$ cat config.mk
export PLATFORM = asap7
export DESIGN_NAME = seg7_counter_display
export DESIGN_NICKNAME = d
export VERILOG_FILES = /design/src/rtl/seg7_pkg.sv /design/src/rtl/seg7_tick_gen.sv /design/src/rtl/seg7_counter_display.sv
export SDC_FILE = /design/constraint.sdc
export NUM_CORES = 1
export LEC_CHECK = 0
export BUFFER_PORTS_ARGS = -buffer_cell BUFx4_ASAP7_75t_R
export CAP_MARGIN = 20
export CORE_MARGIN = 1.2
export CORE_UTILIZATION = 40
export CORNER = TC
export DETAILED_ROUTE_END_ITERATION = 10
export GPL_ROUTABILITY_DRIVEN = 0
export GPL_TIMING_DRIVEN = 0
export PLACE_DENSITY_LB_ADDON = 0.08
export SYNTH_ARGS = -nofsm -noshare
export SYNTH_HDL_FRONTEND = slang
export SYNTH_HIERARCHICAL = 1
export SYNTH_MINIMUM_KEEP_SIZE = 0
export SYNTH_SLANG_ARGS = --single-unit
$ cat constraint.sdc
# times in ps, capacitances in fF
create_clock -name clk -period 500 [get_ports clk]
set_input_delay 50 -clock clk [delete_from_list [all_inputs] [get_ports clk]]
set_output_delay 50 -clock clk [all_outputs]
set_load 1 [all_outputs]
$ cat src/rtl/seg7_pkg.sv
// Shared glyph table and per-nibble BCD step helpers for the 7-segment counter display.
package seg7_pkg;

  typedef struct packed {
    logic       carry;
    logic [3:0] nib;
  } nib_step_t;

  localparam logic [6:0] SEG_BLANK = 7'b0000000;
  localparam logic [3:0] BCD_MAX   = 4'd9;

  // {A,B,C,D,E,F,G}, A = MSB, active-high.
  function automatic logic [6:0] hex_to_seg(input logic [3:0] h);
    logic [6:0] seg;
    seg = SEG_BLANK;
    case (h)
      4'h0: seg = 7'b1111110;
      4'h1: seg = 7'b0110000;
      4'h2: seg = 7'b1101101;
      4'h3: seg = 7'b1111001;
      4'h4: seg = 7'b0110011;
      4'h5: seg = 7'b1011011;
      4'h6: seg = 7'b1011111;
      4'h7: seg = 7'b1110000;
      4'h8: seg = 7'b1111111;
      4'h9: seg = 7'b1111011;
      4'hA: seg = 7'b1110111;
      4'hB: seg = 7'b0011111;
      4'hC: seg = 7'b1001110;
      4'hD: seg = 7'b0111101;
      4'hE: seg = 7'b1001111;
      4'hF: seg = 7'b1000111;
      default: seg = SEG_BLANK;
    endcase
    return seg;
  endfunction

  function automatic nib_step_t bcd_inc(input logic [3:0] n);
    nib_step_t r;
    if (n >= BCD_MAX) begin
      r.carry = 1'b1;
      r.nib   = '0;
    end else begin
      r.carry = 1'b0;
      r.nib   = n + 4'd1;
    end
    return r;
  endfunction

  // Out-of-range nibbles snap to 9 and absorb the borrow.
  function automatic nib_step_t bcd_dec(input logic [3:0] n);
    nib_step_t r;
    if (n == 4'd0) begin
      r.carry = 1'b1;
      r.nib   = BCD_MAX;
    end else if (n > BCD_MAX) begin
      r.carry = 1'b0;
      r.nib   = BCD_MAX;
    end else begin
      r.carry = 1'b0;
      r.nib   = n - 4'd1;
    end
    return r;
  endfunction

endpackage

$ cat src/rtl/seg7_tick_gen.sv
// Free-running prescaler producing a 1-cycle tick every 2^DIV clock cycles.
module seg7_tick_gen #(
  parameter int unsigned DIV = 15
) (
  input  logic clk,
  input  logic rst,
  output logic tick
);

  logic [DIV-1:0] cnt_q, cnt_d;

  always_comb begin
    cnt_d = cnt_q + 1'b1;
    tick  = &cnt_q;
  end

  always_ff @(posedge clk) begin
    if (rst) cnt_q <= '0;
    else     cnt_q <= cnt_d;
  end

endmodule

$ cat src/rtl/seg7_counter_display.sv
// N-digit hex/BCD up/down loadable counter with multiplexed, leading-zero-blanked 7-segment output.
module seg7_counter_display
  import seg7_pkg::*;
#(
  parameter int unsigned DIGITS      = 4,
  parameter int unsigned SCAN_DIV    = 15,
  parameter int unsigned CNT_DIV     = 21,
  parameter bit          AN_ACT_LOW  = 1'b1,
  parameter bit          SEG_ACT_LOW = 1'b0
) (
  input  logic                  clk,
  input  logic                  rst,
  input  logic                  en,
  input  logic                  up,
  input  logic                  bcd_mode,
  input  logic                  blank_lz,
  input  logic                  load,
  input  logic [4*DIGITS-1:0]   load_val,
  output logic [4*DIGITS-1:0]   value,
  output logic                  wrap,
  output logic [DIGITS-1:0]     anodes,
  output logic [6:0]            segments
);

  localparam int unsigned W  = 4 * DIGITS;
  localparam int unsigned IW = (DIGITS > 1) ? $clog2(DIGITS) : 1;
  localparam logic [DIGITS-1:0] AN_OFF  = AN_ACT_LOW ? '1 : '0;
  localparam logic [6:0]        SEG_OFF = SEG_ACT_LOW ? ~SEG_BLANK : SEG_BLANK;

  logic scan_tick, cnt_tick;

  seg7_tick_gen #(.DIV(SCAN_DIV)) u_scan_tick (.clk(clk), .rst(rst), .tick(scan_tick));
  seg7_tick_gen #(.DIV(CNT_DIV))  u_cnt_tick  (.clk(clk), .rst(rst), .tick(cnt_tick));

  logic [W-1:0]        value_q, value_d;
  logic                wrap_q, wrap_d;
  logic [IW-1:0]       idx_q, idx_d;
  logic [DIGITS-1:0]   anodes_q, anodes_d;
  logic [6:0]          segments_q, segments_d;

  logic [W-1:0]        step_val, load_clamped, upper;
  logic [W:0]          sum;
  logic                step_carry, carry;
  nib_step_t           ns;
  logic [3:0]          nib;
  logic [DIGITS-1:0]   onehot;

  always_comb begin
    step_val     = value_q;
    step_carry   = 1'b0;
    carry        = 1'b1;
    sum          = '0;
    ns           = '0;
    load_clamped = load_val;
    if (bcd_mode) begin
      // Ripple the carry/borrow nibble by nibble; nibbles above the stop point are untouched.
      for (int unsigned i = 0; i < DIGITS; i++) begin
        ns = up ? bcd_inc(value_q[4*i +: 4]) : bcd_dec(value_q[4*i +: 4]);
        if (carry) begin
          step_val[4*i +: 4] = ns.nib;
          carry              = ns.carry;
        end
        if (load_val[4*i +: 4] > BCD_MAX) load_clamped[4*i +: 4] = BCD_MAX;
      end
      step_carry = carry;
    end else begin
      sum        = up ? ({1'b0, value_q} + {{W{1'b0}}, 1'b1})
                      : ({1'b0, value_q} - {{W{1'b0}}, 1'b1});
      step_val   = sum[W-1:0];
      step_carry = sum[W];
    end

    value_d = value_q;
    wrap_d  = 1'b0;
    if (load) begin
      value_d = load_clamped;
    end else if (cnt_tick && en) begin
      value_d = step_val;
      wrap_d  = step_carry;
    end
  end

  always_comb begin
    idx_d      = idx_q;
    anodes_d   = anodes_q;
    segments_d = segments_q;
    nib        = '0;
    upper      = '0;
    onehot     = '0;
    if (scan_tick) begin
      idx_d          = (idx_q == IW'(DIGITS - 1)) ? '0 : idx_q + 1'b1;
      nib            = value_q[{idx_d, 2'b00} +: 4];
      upper          = value_q >> {idx_d, 2'b00};
      onehot[idx_d]  = 1'b1;
      if (blank_lz && (idx_d != '0) && (upper == '0)) begin
        anodes_d   = AN_OFF;
        segments_d = SEG_OFF;
      end else begin
        anodes_d   = AN_ACT_LOW ? ~onehot : onehot;
        segments_d = SEG_ACT_LOW ? ~hex_to_seg(nib) : hex_to_seg(nib);
      end
    end
  end

  always_ff @(posedge clk) begin
    if (rst) begin
      value_q    <= '0;
      wrap_q     <= 1'b0;
      idx_q      <= '0;
      anodes_q   <= AN_OFF;
      segments_q <= SEG_OFF;
    end else begin
      value_q    <= value_d;
      wrap_q     <= wrap_d;
      idx_q      <= idx_d;
      anodes_q   <= anodes_d;
      segments_q <= segments_d;
    end
  end

  assign value    = value_q;
  assign wrap     = wrap_q;
  assign anodes   = anodes_q;
  assign segments = segments_q;

endmodule
* Yosys cells after proc, flatten, opt, wreduce, memory -nomap -nowiden
Memory sizes are Yosys's and may differ from the RTL's.
Cells that the tools add are included.
** Storage, ports and cells
- Register bits :: 66
- Bits in read-only memories :: 112
- Input port bits :: 23
- Output and inout bits :: 28
- Logic and storage cells :: 104
- Memories kept :: 1
** Cells by class
- Add/sub/neg operators :: 13
- Order comparisons :: 14
- Eq/ne operators :: 4
- Shifts and indexed selects :: 2
- Multiplexer cells :: 41
- Bitwise operators :: 2
- Reductions and logical operators :: 17
** Memory list
- (no name shown) :: words 16, bits a word 7, read ports 1, clocked after memory_dff 0, wr ports 0, RTL line seg7_pkg.sv:16 : case (h)
** Operator list (count)
- two-way mux 5 bit :: 14
- two-way mux 16 bit :: 4
- two-way mux 4 bit :: 12
- > comparator 4 bit, second input constant :: 8
- adder 21 x 1 -> 21 bit, second input constant :: 1
- AND reduction 21 bit :: 1
- adder 16 x 1 -> 17 bit, second input constant :: 1
- two-way mux 17 bit :: 1
- subtractor 16 x 1 -> 17 bit, second input constant :: 1
- adder 4 x 1 -> 4 bit, second input constant :: 4
- >= comparator 4 bit, second input constant :: 4
- zero test 16 bit :: 1
- zero test 4 bit :: 4
- indexed part select 16 x 5 -> 4 bit :: 1
- right shift 16 x 4 -> 16 bit :: 1
- subtractor 4 x 1 -> 4 bit, second input constant :: 4
- adder 15 x 1 -> 15 bit, second input constant :: 1
- AND reduction 15 bit :: 1
- inequality test 3 x 1 -> 1 bit, second input constant :: 3
- two-way mux 1 bit :: 7
- two-way mux 7 bit :: 1
- AND reduction 2 bit :: 3
- logical AND 1 bit :: 4
- NOT 4 bit :: 1
- 9 further kinds :: 10

* Longest topological paths before layout
Gate-level depths: netlist of the first run.
- Depth in word-level cells :: 13
- Depth in mapped cells :: 12
- Gate-level depth less buffers :: 10

* Cells and area by module
Netlist of the first run, hierarchy kept.
** Modules (own cells, without submodules)
- seg7_counter_display :: times used 1, cells an instance 536, area an instance 58.422 um2, sequential area each 8.748 um2
- seg7_tick_gen at u_cnt_tick :: times used 1, cells an instance 95, area an instance 13.501 um2, sequential area each 6.124 um2
- seg7_tick_gen at u_scan_tick :: times used 1, cells an instance 65, area an instance 9.390 um2, sequential area each 4.374 um2

* Worst setup path after synthesis of the first run
Ideal clock, no wire load.
- Path kind :: flip-flop to flip-flop
- Start point :: register u_cnt_tick.cnt_q[0]
- End point :: register value_q[8], in the netlist value[8]
- Library setup time :: 20.3 ps
- Arrival :: 388.5 ps
- Required time :: 479.7 ps
- Path slack :: 91.3 ps
- Stages on the path, launching flop included :: 13
- Path buffers :: 2
- Clock period less this slack :: 408.7 ps
- Cells stage by stage :: DFFHQNx1 > OR4x1 > BUFx6f > OR3x1 > BUFx6f > OR3x1 > INVx1 > NAND2x1 > AND2x2 > AO21x1 > INVx1 > AND4x1 > AO22x1
** On the way
- Cells in the longest elaborated chain, start to end :: 4
** RTL lines
- start: declaration :: RTL line seg7_tick_gen.sv:10 : logic [DIV-1:0] cnt_q, cnt_d;
- start signal: assignment :: RTL line seg7_tick_gen.sv:19 : else cnt_q <= cnt_d;
- AND reduction 21 bit :: RTL line seg7_tick_gen.sv:14 : tick = &cnt_q;
- via cnt_tick :: RTL line seg7_counter_display.sv:30 : logic scan_tick, cnt_tick;
- logical AND 1 bit :: RTL line seg7_counter_display.sv:77 : end else if (cnt_tick && en) begin
- nonzero test 2 bit (no source line)
- AND reduction 2 bit (no source line)
- end signal: assignment :: RTL line seg7_counter_display.sv:113 : value_q <= value_d;
- end: declaration :: RTL line seg7_counter_display.sv:35 : logic [W-1:0] value_q, value_d;
The timed path passes the listed nets, and every way through them passes these cells.
A chain may end at the register's enable or synchronous reset.

* Final worst setup path of the first run
Ends and elaborated chain as after synthesis.

==> impl_metrics.toml, run 1 <==
[route]
drc = 0
post_drt_wl_per_cell_microns = 2.546
wl_m4_microns = 223
ant_nets = 0
detail_route.iter0.violations = 186
wl_m3_microns = 1063
avgViaCountPerCell = 8.031
drt_pre_antenna_iters = 4
m2_length_microns = 874
wirelength_microns = 2205
vias = 6955

[timing]
setup_viol = 0
finalCriticalPeriod_ps = 451.2
timing.final.crit_share = 0.9024
rsz0062_at_grt = "false"
worstMarginPinSlew_ps = 88.98
worst_hold_slack_ps = 18.63
finalMaxSlewViolations = 0
final.setup.tns_ps = 0
hold_viol = 0
final.setup_skew_ps = 5.638
fmax_mhz = 2216
slew_headroom = 0.7219

[yosys]
synth_top_cell_area_share = 0.2367
synth_seq_cells = 66
synth_area_leaders = "DFFHQNx1, AO21x1, OR3x1"
synth_nets = 720
synth_ff_type = "DFFHQNx1"
syn-cell-area_sq_um = 81.31
ys_async_sr_fraction = 0
yosysWarnings = 34
netlist.top_cell.by_area = "DFFHQNx1"
avgSynthCellArea_sq_um = 0.1168
seq_area_frac_synth = 0.2367
ys_types = 47
synth_cells = 696

[floorplanning]
io_pins = 51
rows = 52
fp.dieW_microns = 16.66
coreArea_sq_um = 199.4
die_y_microns = 16.66
dieArea_sq_um = 277.5
start_util = 0.4078

[clocking]
cts_buffers = 9
cts_hold_buf = 0
clock_sinks = 66
postCtsSetupRepairBufs = 0
htreeDepth = 3
post_cts_resized = 0
cts_tree = "done"
clk_pin_slew_worst_paths_ps = 26
insertion_delay_ps = 66
cts_root_buffer = "BUFx4"
cts_buffer_depth = 2

[critical_path]
regToRegSetupSlack_ps = 49
worstPathArrival_ps = 505
slowest_stage = "DFFHQNx1"
required_ps = 554
worstRegToRegCells = 12
crit_chain = "OR4x1 > BUFx6f > OR3x1 > BUFx6f > OR3x1 > INVx1 > NAND2x1 > AND2x2 > AO21x1 > INVx1 > AND4x1 > AO22x1"
cp_max_fo = 10
worst-setup-path-type = "reg -> reg"
cp-end-kind = "flip-flop"
timing.rr.end = "value[8]$_SDFFE_PP0P_"
slowest_delay_ps = 71
worstSetupStartpointType = "flip-flop"
reg2reg_from = "u_cnt_tick/cnt_q[0]$_SDFF_PP0_"

[final_layout]
diodes = 0
fill_cells = 1058
seqCellArea_sq_um = 19.25
final_common_cell = "DFFHQNx1"
final_cell_mix = "DFFHQNx1, BUFx4, AO21x1"
area_growth_pct = 13.23
fin_util = 0.4618
drive_gt1_frac = 0.3871
multi_input_area_sq_um = 54.06
final_nets = 781

[run]
timing.max_cap.violations = 0

[grt]
first_global_vias = 6161
grt_usage = 0.09376
grt_max_degree = 14
grt_pass1_wl_microns = 3341
grt_overflow = 0

[min_path]
hp-start = "rst"
hold_path_class = "in -> reg"
min_path_cells = 3
min_to = "u_cnt_tick/cnt_q[16]$_SDFF_PP0_"

[power_and_ir_drop]
vdd_drop_max_v = 0.001341
p_total_mw = 0.4798
leakage_nw = 84.39
power.density_nw_per_um2 = 5211

[placed_design]
io_buffers = 50
dp_hpwl_microns = 1612

[run_status]
outcome = "complete, no violations"
==> cell type report <==
type                       instances  area share
tap                              104     0.03294
multi-input combinational        512      0.5872
timing repair buffer              50     0.05542
clock inverter                     4    0.006809
clock buffer                      12     0.02169
buffer                            63     0.05986
inverter                          55     0.02708
sequential                        66      0.2090
==> power by group <==
| part | total (mW) | leakage, nW | switching [mW] | internal [mW] |
|---|---|---|---|---|
| logic | 0.160 | 66.5 | 0.0822 | 0.0773 |
| clock network | 0.155 | 3.32 | 0.0694 | 0.0855 |
| registers | 0.165 | 14.6 | 0.00435 | 0.161 |
| total | 0.480 | 84.4 | 0.156 | 0.324 |
==> layer usage <==
| metal | part of all wire | vias up | track usage |
|---|---|---|---|
| M1 | - | 2637 | - |
| M6 | 0 | 0 | 0 |
| M4 | 0.10 | 49 | 0.02864 |
| M2 | 0.40 | 3803 | 0.2202 |
| M7 | 0 | - | 0 |
| M3 | 0.48 | 466 | 0.1872 |
| M5 | 0.020 | 0 | 0.01840 |
==> how the worst max path moves through the flow <==
stage | cells after the start | slack [ps] | from | end
after global placement | 12 | 53 | u_cnt_tick/cnt_q[0]$_SDFF_PP0_ | value[8]$_SDFFE_PP0P_
final | 12 | 49 | u_cnt_tick/cnt_q[0]$_SDFF_PP0_ | value[8]$_SDFFE_PP0P_
after floorplan | 12 | 91 | u_cnt_tick/cnt_q[0]$_SDFF_PP0_ | value[8]$_SDFFE_PP0P_
after CTS | 12 | 55 | u_cnt_tick/cnt_q[0]$_SDFF_PP0_ | value[8]$_SDFFE_PP0P_
after global routing | 12 | 35 | u_cnt_tick/cnt_q[0]$_SDFF_PP0_ | value[8]$_SDFFE_PP0P_
after detailed placement | 12 | 53 | u_cnt_tick/cnt_q[0]$_SDFF_PP0_ | value[8]$_SDFFE_PP0P_
==> state kept, by name, indices dropped and copies added, names as in the netlist <==
register	count
value	16
u_scan_tick/cnt_q	15
u_cnt_tick/cnt_q	21
wrap	1
anodes	4
segments	7
idx_q	2
==> worst max-delay path, delay by kind of cell (launching register included) <==
kind                   cells  cell delay, ps
AO/OA/AOI/OAI              2              64
AND/OR/NAND/NOR            6             201
buffers and inverters      4             100
flip-flops                 1              70
==> kinds of logic after synthesis <==
kind of cell    Yosys count  share of synthesized area
buf+inv                 118                    0.09844
compound gates          203                     0.2831
xor+xnor                 30                    0.05953
flops                    66                     0.2367
fa+ha+maj                 2                   0.004124
simple gates            277                     0.3181
==> metrics by stage <==
stage               instances  instance area, sq um  setup slack (ps)
floorplan                 696                 81.31             91.28
global placement          850                 89.45             52.68
detailed placement        850                 89.45             52.65
CTS                       866                 92.07             54.61
global route              866                 92.07             35.02
finish                    866                 92.07             48.82
==> synthesized netlist by cell type (11+ instances only) <==
master / instances
NAND2x1: 40
BUFx3: 14
INVx1: 49
AND4x1: 20
AO21x1: 54
XNOR2x2: 12
AND3x1: 48
XOR2x2: 16
OA21x2: 28
OR2x2: 17
AND2x2: 34
AOI21x1: 26
OR5x1: 11
BUFx2: 40
AO221x1: 11
OAI21x1: 19
DFFHQNx1: 66
OA211x2: 33
OR4x1: 21
NOR2x1: 18
OR3x1: 51
No activity file was read; power rests on OpenSTA's default activity.
==> inputs of run 2 (changes only) <==
--- a/config.mk
+++ b/config.mk
@@ -7,13 +7,14 @@
 export LEC_CHECK = 0
 export BUFFER_PORTS_ARGS = -buffer_cell BUFx4_ASAP7_75t_R
 export CAP_MARGIN = 20
-export CORE_MARGIN = 1.2
 export CORE_UTILIZATION = 40
 export CORNER = TC
 export DETAILED_ROUTE_END_ITERATION = 10
 export GPL_ROUTABILITY_DRIVEN = 0
 export GPL_TIMING_DRIVEN = 0
+export HOLD_SLACK_MARGIN = 5.0
 export PLACE_DENSITY_LB_ADDON = 0.08
+export REMOVE_ABC_BUFFERS = 1
 export SYNTH_ARGS = -nofsm -noshare
 export SYNTH_HDL_FRONTEND = slang
 export SYNTH_HIERARCHICAL = 1
==> run 2 against run 1 <==
Net effect: setup slack got worse by 26 ps; sequential power up 9%; final cell count down 7.3%; design area down 6.7%; power fell by 8.1%; die area is 4.7% lower; largest cell class unchanged.
==> impl_metrics.toml, run 2 (synthesis results as in run 1) <==
[placed_design]
io_buffers = 50
dp.cells = 787
dp_hpwl_microns = 1290

[route]
drc = 0
avgViaCountPerCell = 7.939
detail_route.iter0.violations = 168
drt_pre_antenna_iters = 4
wl_m3_microns = 972
m2_length_microns = 767
post_drt_wl_per_cell_microns = 2.344
vias = 6375
wl_m4_microns = 105
ant_nets = 0
wirelength_microns = 1882

[final_layout]
final-instance-count-excl-fill = 803
final_nets = 718
final_common_cell = "DFFHQNx1"
final_cell_mix = "DFFHQNx1, BUFx4, AO21x1"
largest_reg_flops = 21
fill_cells = 1066
fin_util = 0.4310
diodes = 0
drive_gt1_frac = 0.3319
area_growth_pct = 5.684
largest_register = "u_cnt_tick/cnt_q"

[critical_path]
required_ps = 549
regToRegSetupSlack_ps = 22
worstSetupStartpointType = "flip-flop"
worstRegToRegCells = 8
cp-end-kind = "flip-flop"
startpoint = "u_scan_tick/cnt_q[0]$_SDFF_PP0_"
reg2reg_from = "u_scan_tick/cnt_q[0]$_SDFF_PP0_"
worstSetupEndpoint = "segments[5]$_SDFFE_PP0P_"
timing.rr.end = "segments[5]$_SDFFE_PP0P_"
cp_max_fo = 11
worst-setup-path-type = "reg -> reg"
worstPathArrival_ps = 527

[power_and_ir_drop]
vdd_drop_max_v = 0.001892
power.density_nw_per_um2 = 5133
leakage_nw = 74.95
pwr-share-seq = 0.408
p_sw_mw = 0.1441
comb_power_share = 0.295
p_total_mw = 0.4411
p_sw_frac = 0.3267
p_clk_frac = 0.297
p_int_mw = 0.2969

[run]
timing.max_cap.violations = 0

[clocking]
insertion_delay_ps = 64
clock_sinks = 66
clk_pin_slew_worst_paths_ps = 25
cts_tree = "done"
cts_buffers = 9
cts_hold_buf = 0
post_cts_resized = 0
htreeDepth = 3
postCtsSetupRepairBufs = 0
cts_root_buffer = "BUFx4"
cts_buffer_depth = 2

[timing]
worstMarginPinSlew_ps = 243.2
finalMaxSlewViolations = 0
worst_hold_slack_ps = 25.93
slew_headroom = 0.2399
finalCriticalPeriod_ps = 477.5
timing.final.crit_share = 0.9550
final.setup_skew_ps = 4.564
fmax_mhz = 2094
final.setup.tns_ps = 0
hold_viol = 0
setup_viol = 0
rsz0062_at_grt = "false"

[min_path]
hold_path_class = "in -> reg"

[grt]
grt_overflow = 0
first_global_vias = 5941
grt_usage = 0.08652
grt_pass1_wl_microns = 2986
grt_max_degree = 75

[run_status]
outcome = "complete, no violations"

[floorplanning]
rows = 52
dieArea_sq_um = 264.3
fp.dieW_microns = 16.26
coreArea_sq_um = 199.4
start_util = 0.4078
die_y_microns = 16.26
io_pins = 51
[run 2: cell type report]
type                            count  area, sq um  share of cell area
Inverter                           55        2.493             0.02901
Clock inverter                      4       0.3645            0.004242
Clock buffer                       12        1.633             0.01900
Sequential cell                    66        19.25              0.2240
Multi-Input combinational cell    512        54.06              0.6291
Timing Repair Buffer               50        5.103             0.05938
Tap cell                          104        3.033             0.03529
[run 2: stage by stage]
| step | cell area [sq um] | setup slack [ps] |
|---|---|---|
| floorplan | 75.80 | 75.11 |
| global placement | 83.94 | 14.25 |
| detailed placement | 83.94 | 6.407 |
| CTS | 85.93 | 26.03 |
| global route | 85.93 | 8.997 |
| finish | 85.93 | 22.50 |
[run 2: critical path, stage by stage, from the launching register on]
cell	delay (ps)
DFFHQNx1	70
OR5x1	74
OR4x1	60
OR4x1	51
NOR2x1	48
INVx1	47
AO21x1	52
AO221x1	43
AOI21x1	12
[run 2: how the worst min path moves through the flow]
stage                                           end  slack (ps)                       startpoint  cells after the start
finish                     segments[2]$_SDFFE_PP0P_          26                              rst                      2
global route               segments[5]$_SDFFE_PP0P_          23                              rst                      2
global placement    u_cnt_tick/cnt_q[16]$_SDFF_PP0_          54  u_cnt_tick/cnt_q[16]$_SDFF_PP0_                      1
floorplan                  segments[2]$_SDFFE_PP0P_          45                              rst                      1
CTS                        segments[2]$_SDFFE_PP0P_          22                              rst                      2
detailed placement  u_cnt_tick/cnt_q[16]$_SDFF_PP0_          54  u_cnt_tick/cnt_q[16]$_SDFF_PP0_                      1
[run 2: power by group through the flow]
stage	clock network [mW]	logic [mW]	registers, mW
2_1_floorplan	0	0.101	0.182
3_3_place_gp	0	0.129	0.186
3_5_place_dp	0	0.129	0.186
4_1_cts	0.132	0.130	0.180
5_1_grt	0.138	0.136	0.181
6_report	0.131	0.130	0.180
[run 2: per-layer routing]
| layer | part of all wire | vias to the layer above | global-route usage |
|---|---|---|---|
| M1 | - | 2509 | - |
| M2 | 0.41 | 3568 | 0.1985 |
| M3 | 0.52 | 257 | 0.1822 |
| M4 | 0.056 | 41 | 0.01607 |
| M5 | 0.019 | 0 | 0.02008 |
| M6 | 0 | 0 | 0 |
| M7 | 0 | - | 0 |
==> inputs of run 3 (changes only) <==
--- a/config.mk
+++ b/config.mk
@@ -7,7 +7,7 @@
 export LEC_CHECK = 0
 export BUFFER_PORTS_ARGS = -buffer_cell BUFx4_ASAP7_75t_R
 export CAP_MARGIN = 20
-export CORE_UTILIZATION = 40
+export CORE_UTILIZATION = 30
 export CORNER = TC
 export DETAILED_ROUTE_END_ITERATION = 10
 export GPL_ROUTABILITY_DRIVEN = 0
==> run 3 against run 2 <==
Net effect: sequential share of layout area shrank 0.18 points; utilization shrank 11 points; clock power grew 9%; combinational power is essentially flat; power grew 2.9%; final cell count grew 2.0%; non-clock buffer count is the same; maximum frequency grew 1.1%; wire length grew 6.6%; sequential power is essentially flat; critical path depth grew 2; first-iteration DRC count grew 35%; largest cell class unchanged; largest power group unchanged; highest routed layer unchanged.
==> impl_metrics.toml, run 3 (synthesis results as in run 1) <==
[clocking]
cts_root_buffer = "BUFx4"
clock_sinks = 66
post_cts_resized = 0
cts_tree = "done"
clk_pin_slew_worst_paths_ps = 22
insertion_delay_ps = 65
cts_buffer_depth = 2
htreeDepth = 3
cts_buffers = 9
cts_hold_buf = 0
postCtsSetupRepairBufs = 0

[timing]
final.setup.tns_ps = 0
worstMarginPinSlew_ps = 187.7
finalCriticalPeriod_ps = 472.4
setup_viol = 0
timing.final.crit_share = 0.9447
fmax_mhz = 2117
hold_viol = 0
finalMaxSlewViolations = 0
slew_headroom = 0.4134
worst_hold_slack_ps = 23.50
rsz0062_at_grt = "false"
final.setup_skew_ps = 4.772
fin_ws_ps = 27.64

[critical_path]
slowest_stage = "OR4x1"
crit_chain = "OR4x1 > OR3x1 > OR3x1 > INVx1 > NAND2x1 > AND2x2 > AO21x1 > INVx1 > AND4x1 > AO22x1"
cp_max_fo = 10
required_ps = 552
critPathTopFamily = "simple AND/OR/NAND/NOR gates"
worstSetupStartpointType = "flip-flop"
cp-end-kind = "flip-flop"
worst-setup-path-type = "reg -> reg"
slowest_delay_ps = 71
path_buf_inv = 2
worstPathArrival_ps = 525

[placed_design]
place_ws_ps = 5.091
dp.cells = 803
io_buffers = 50
place_area_sq_um = 84.40
dp_hpwl_microns = 1360

[run_status]
outcome = "complete, no violations"

[route]
drc = 0
post_drt_wl_per_cell_microns = 2.449
m2_length_microns = 848
wl_m3_microns = 1000
ant_nets = 0
detail_route.iter0.violations = 226
vias = 6462
avgViaCountPerCell = 7.890
drt_pre_antenna_iters = 4
wl_m4_microns = 121
wirelength_microns = 2006

[power_and_ir_drop]
p_total_mw = 0.4538
power.density_nw_per_um2 = 5237
leakage_nw = 75.39
vdd_drop_max_v = 0.001557

[final_layout]
fill_cells = 1300
final_common_cell = "DFFHQNx1"
final_cell_mix = "DFFHQNx1, BUFx4, AO21x1"
fin_util = 0.3258
multi_input_area_sq_um = 54.06
area_growth_pct = 6.562
largest_register = "u_cnt_tick/cnt_q"
drive_gt1_frac = 0.3319
final-instance-count-excl-fill = 819
largest_reg_flops = 21
seqCellArea_sq_um = 19.25
diodes = 0
final_nets = 718
fin_area_sq_um = 86.65

[floorplanning]
fp.dieW_microns = 18.46
rows = 60
die_y_microns = 18.46
start_util = 0.3058
coreArea_sq_um = 265.9
io_pins = 51
dieArea_sq_um = 340.9

[grt]
grt_usage = 0.06996
grt_pass1_wl_microns = 3104
grt_max_degree = 75
grt_overflow = 0
first_global_vias = 5926

[run]
timing.max_cap.violations = 0

[min_path]
hold_path_class = "in -> reg"
-- run 3: changes by cell type in the layout (fill, tap and decap cells not counted) --
cell,previous run,this run
BUFx10,1,3
BUFx2,1,0
INVx3,2,1
INVx5,1,2
INVx6,1,0
-- run 3: final timing paths --
check                             startpoint                              end  slack [ps]  cells past startpoint
min reg2reg  u_cnt_tick/cnt_q[16]$_SDFF_PP0_  u_cnt_tick/cnt_q[16]$_SDFF_PP0_          52                      1
max           u_cnt_tick/cnt_q[0]$_SDFF_PP0_            value[8]$_SDFFE_PP0P_          28                     10
min                                      rst         segments[4]$_SDFFE_PP0P_          23                      2
max reg2reg   u_cnt_tick/cnt_q[0]$_SDFF_PP0_            value[8]$_SDFFE_PP0P_          28                     10
-- run 3: routing by layer --
metal  vias up  global-route usage  part of all wire
M4          32             0.01574             0.060
M3         293              0.1436              0.50
M5           0             0.01472             0.017
M6           0                   0                 0
M1        2509                   -                 -
M7           -                   0                 0
M2        3628              0.1650              0.42
-- run 3: layout make-up --
cell class	count	area share
inverter	55	0.02877
multi-input combinational	512	0.6239
sequential	66	0.2221
timing repair buffer	50	0.05889
clock inverter	3	0.003197
clock buffer	13	0.02272
tap	120	0.04038
-- run 3: worst register-to-register path, stage by stage (launching register included) --
cell	delay, ps
DFFHQNx1	70
OR4x1	71
OR3x1	63
OR3x1	45
INVx1	21
NAND2x1	23
AND2x2	34
AO21x1	39
INVx1	36
AND4x1	36
AO22x1	23
-- run 3: where the power goes --
part / internal [mW] / total (mW) / switching, mW
Clock: 0.0804 / 0.143 / 0.0626
Sequential: 0.161 / 0.180 / 0.0190
Combinational: 0.0690 / 0.131 / 0.0617
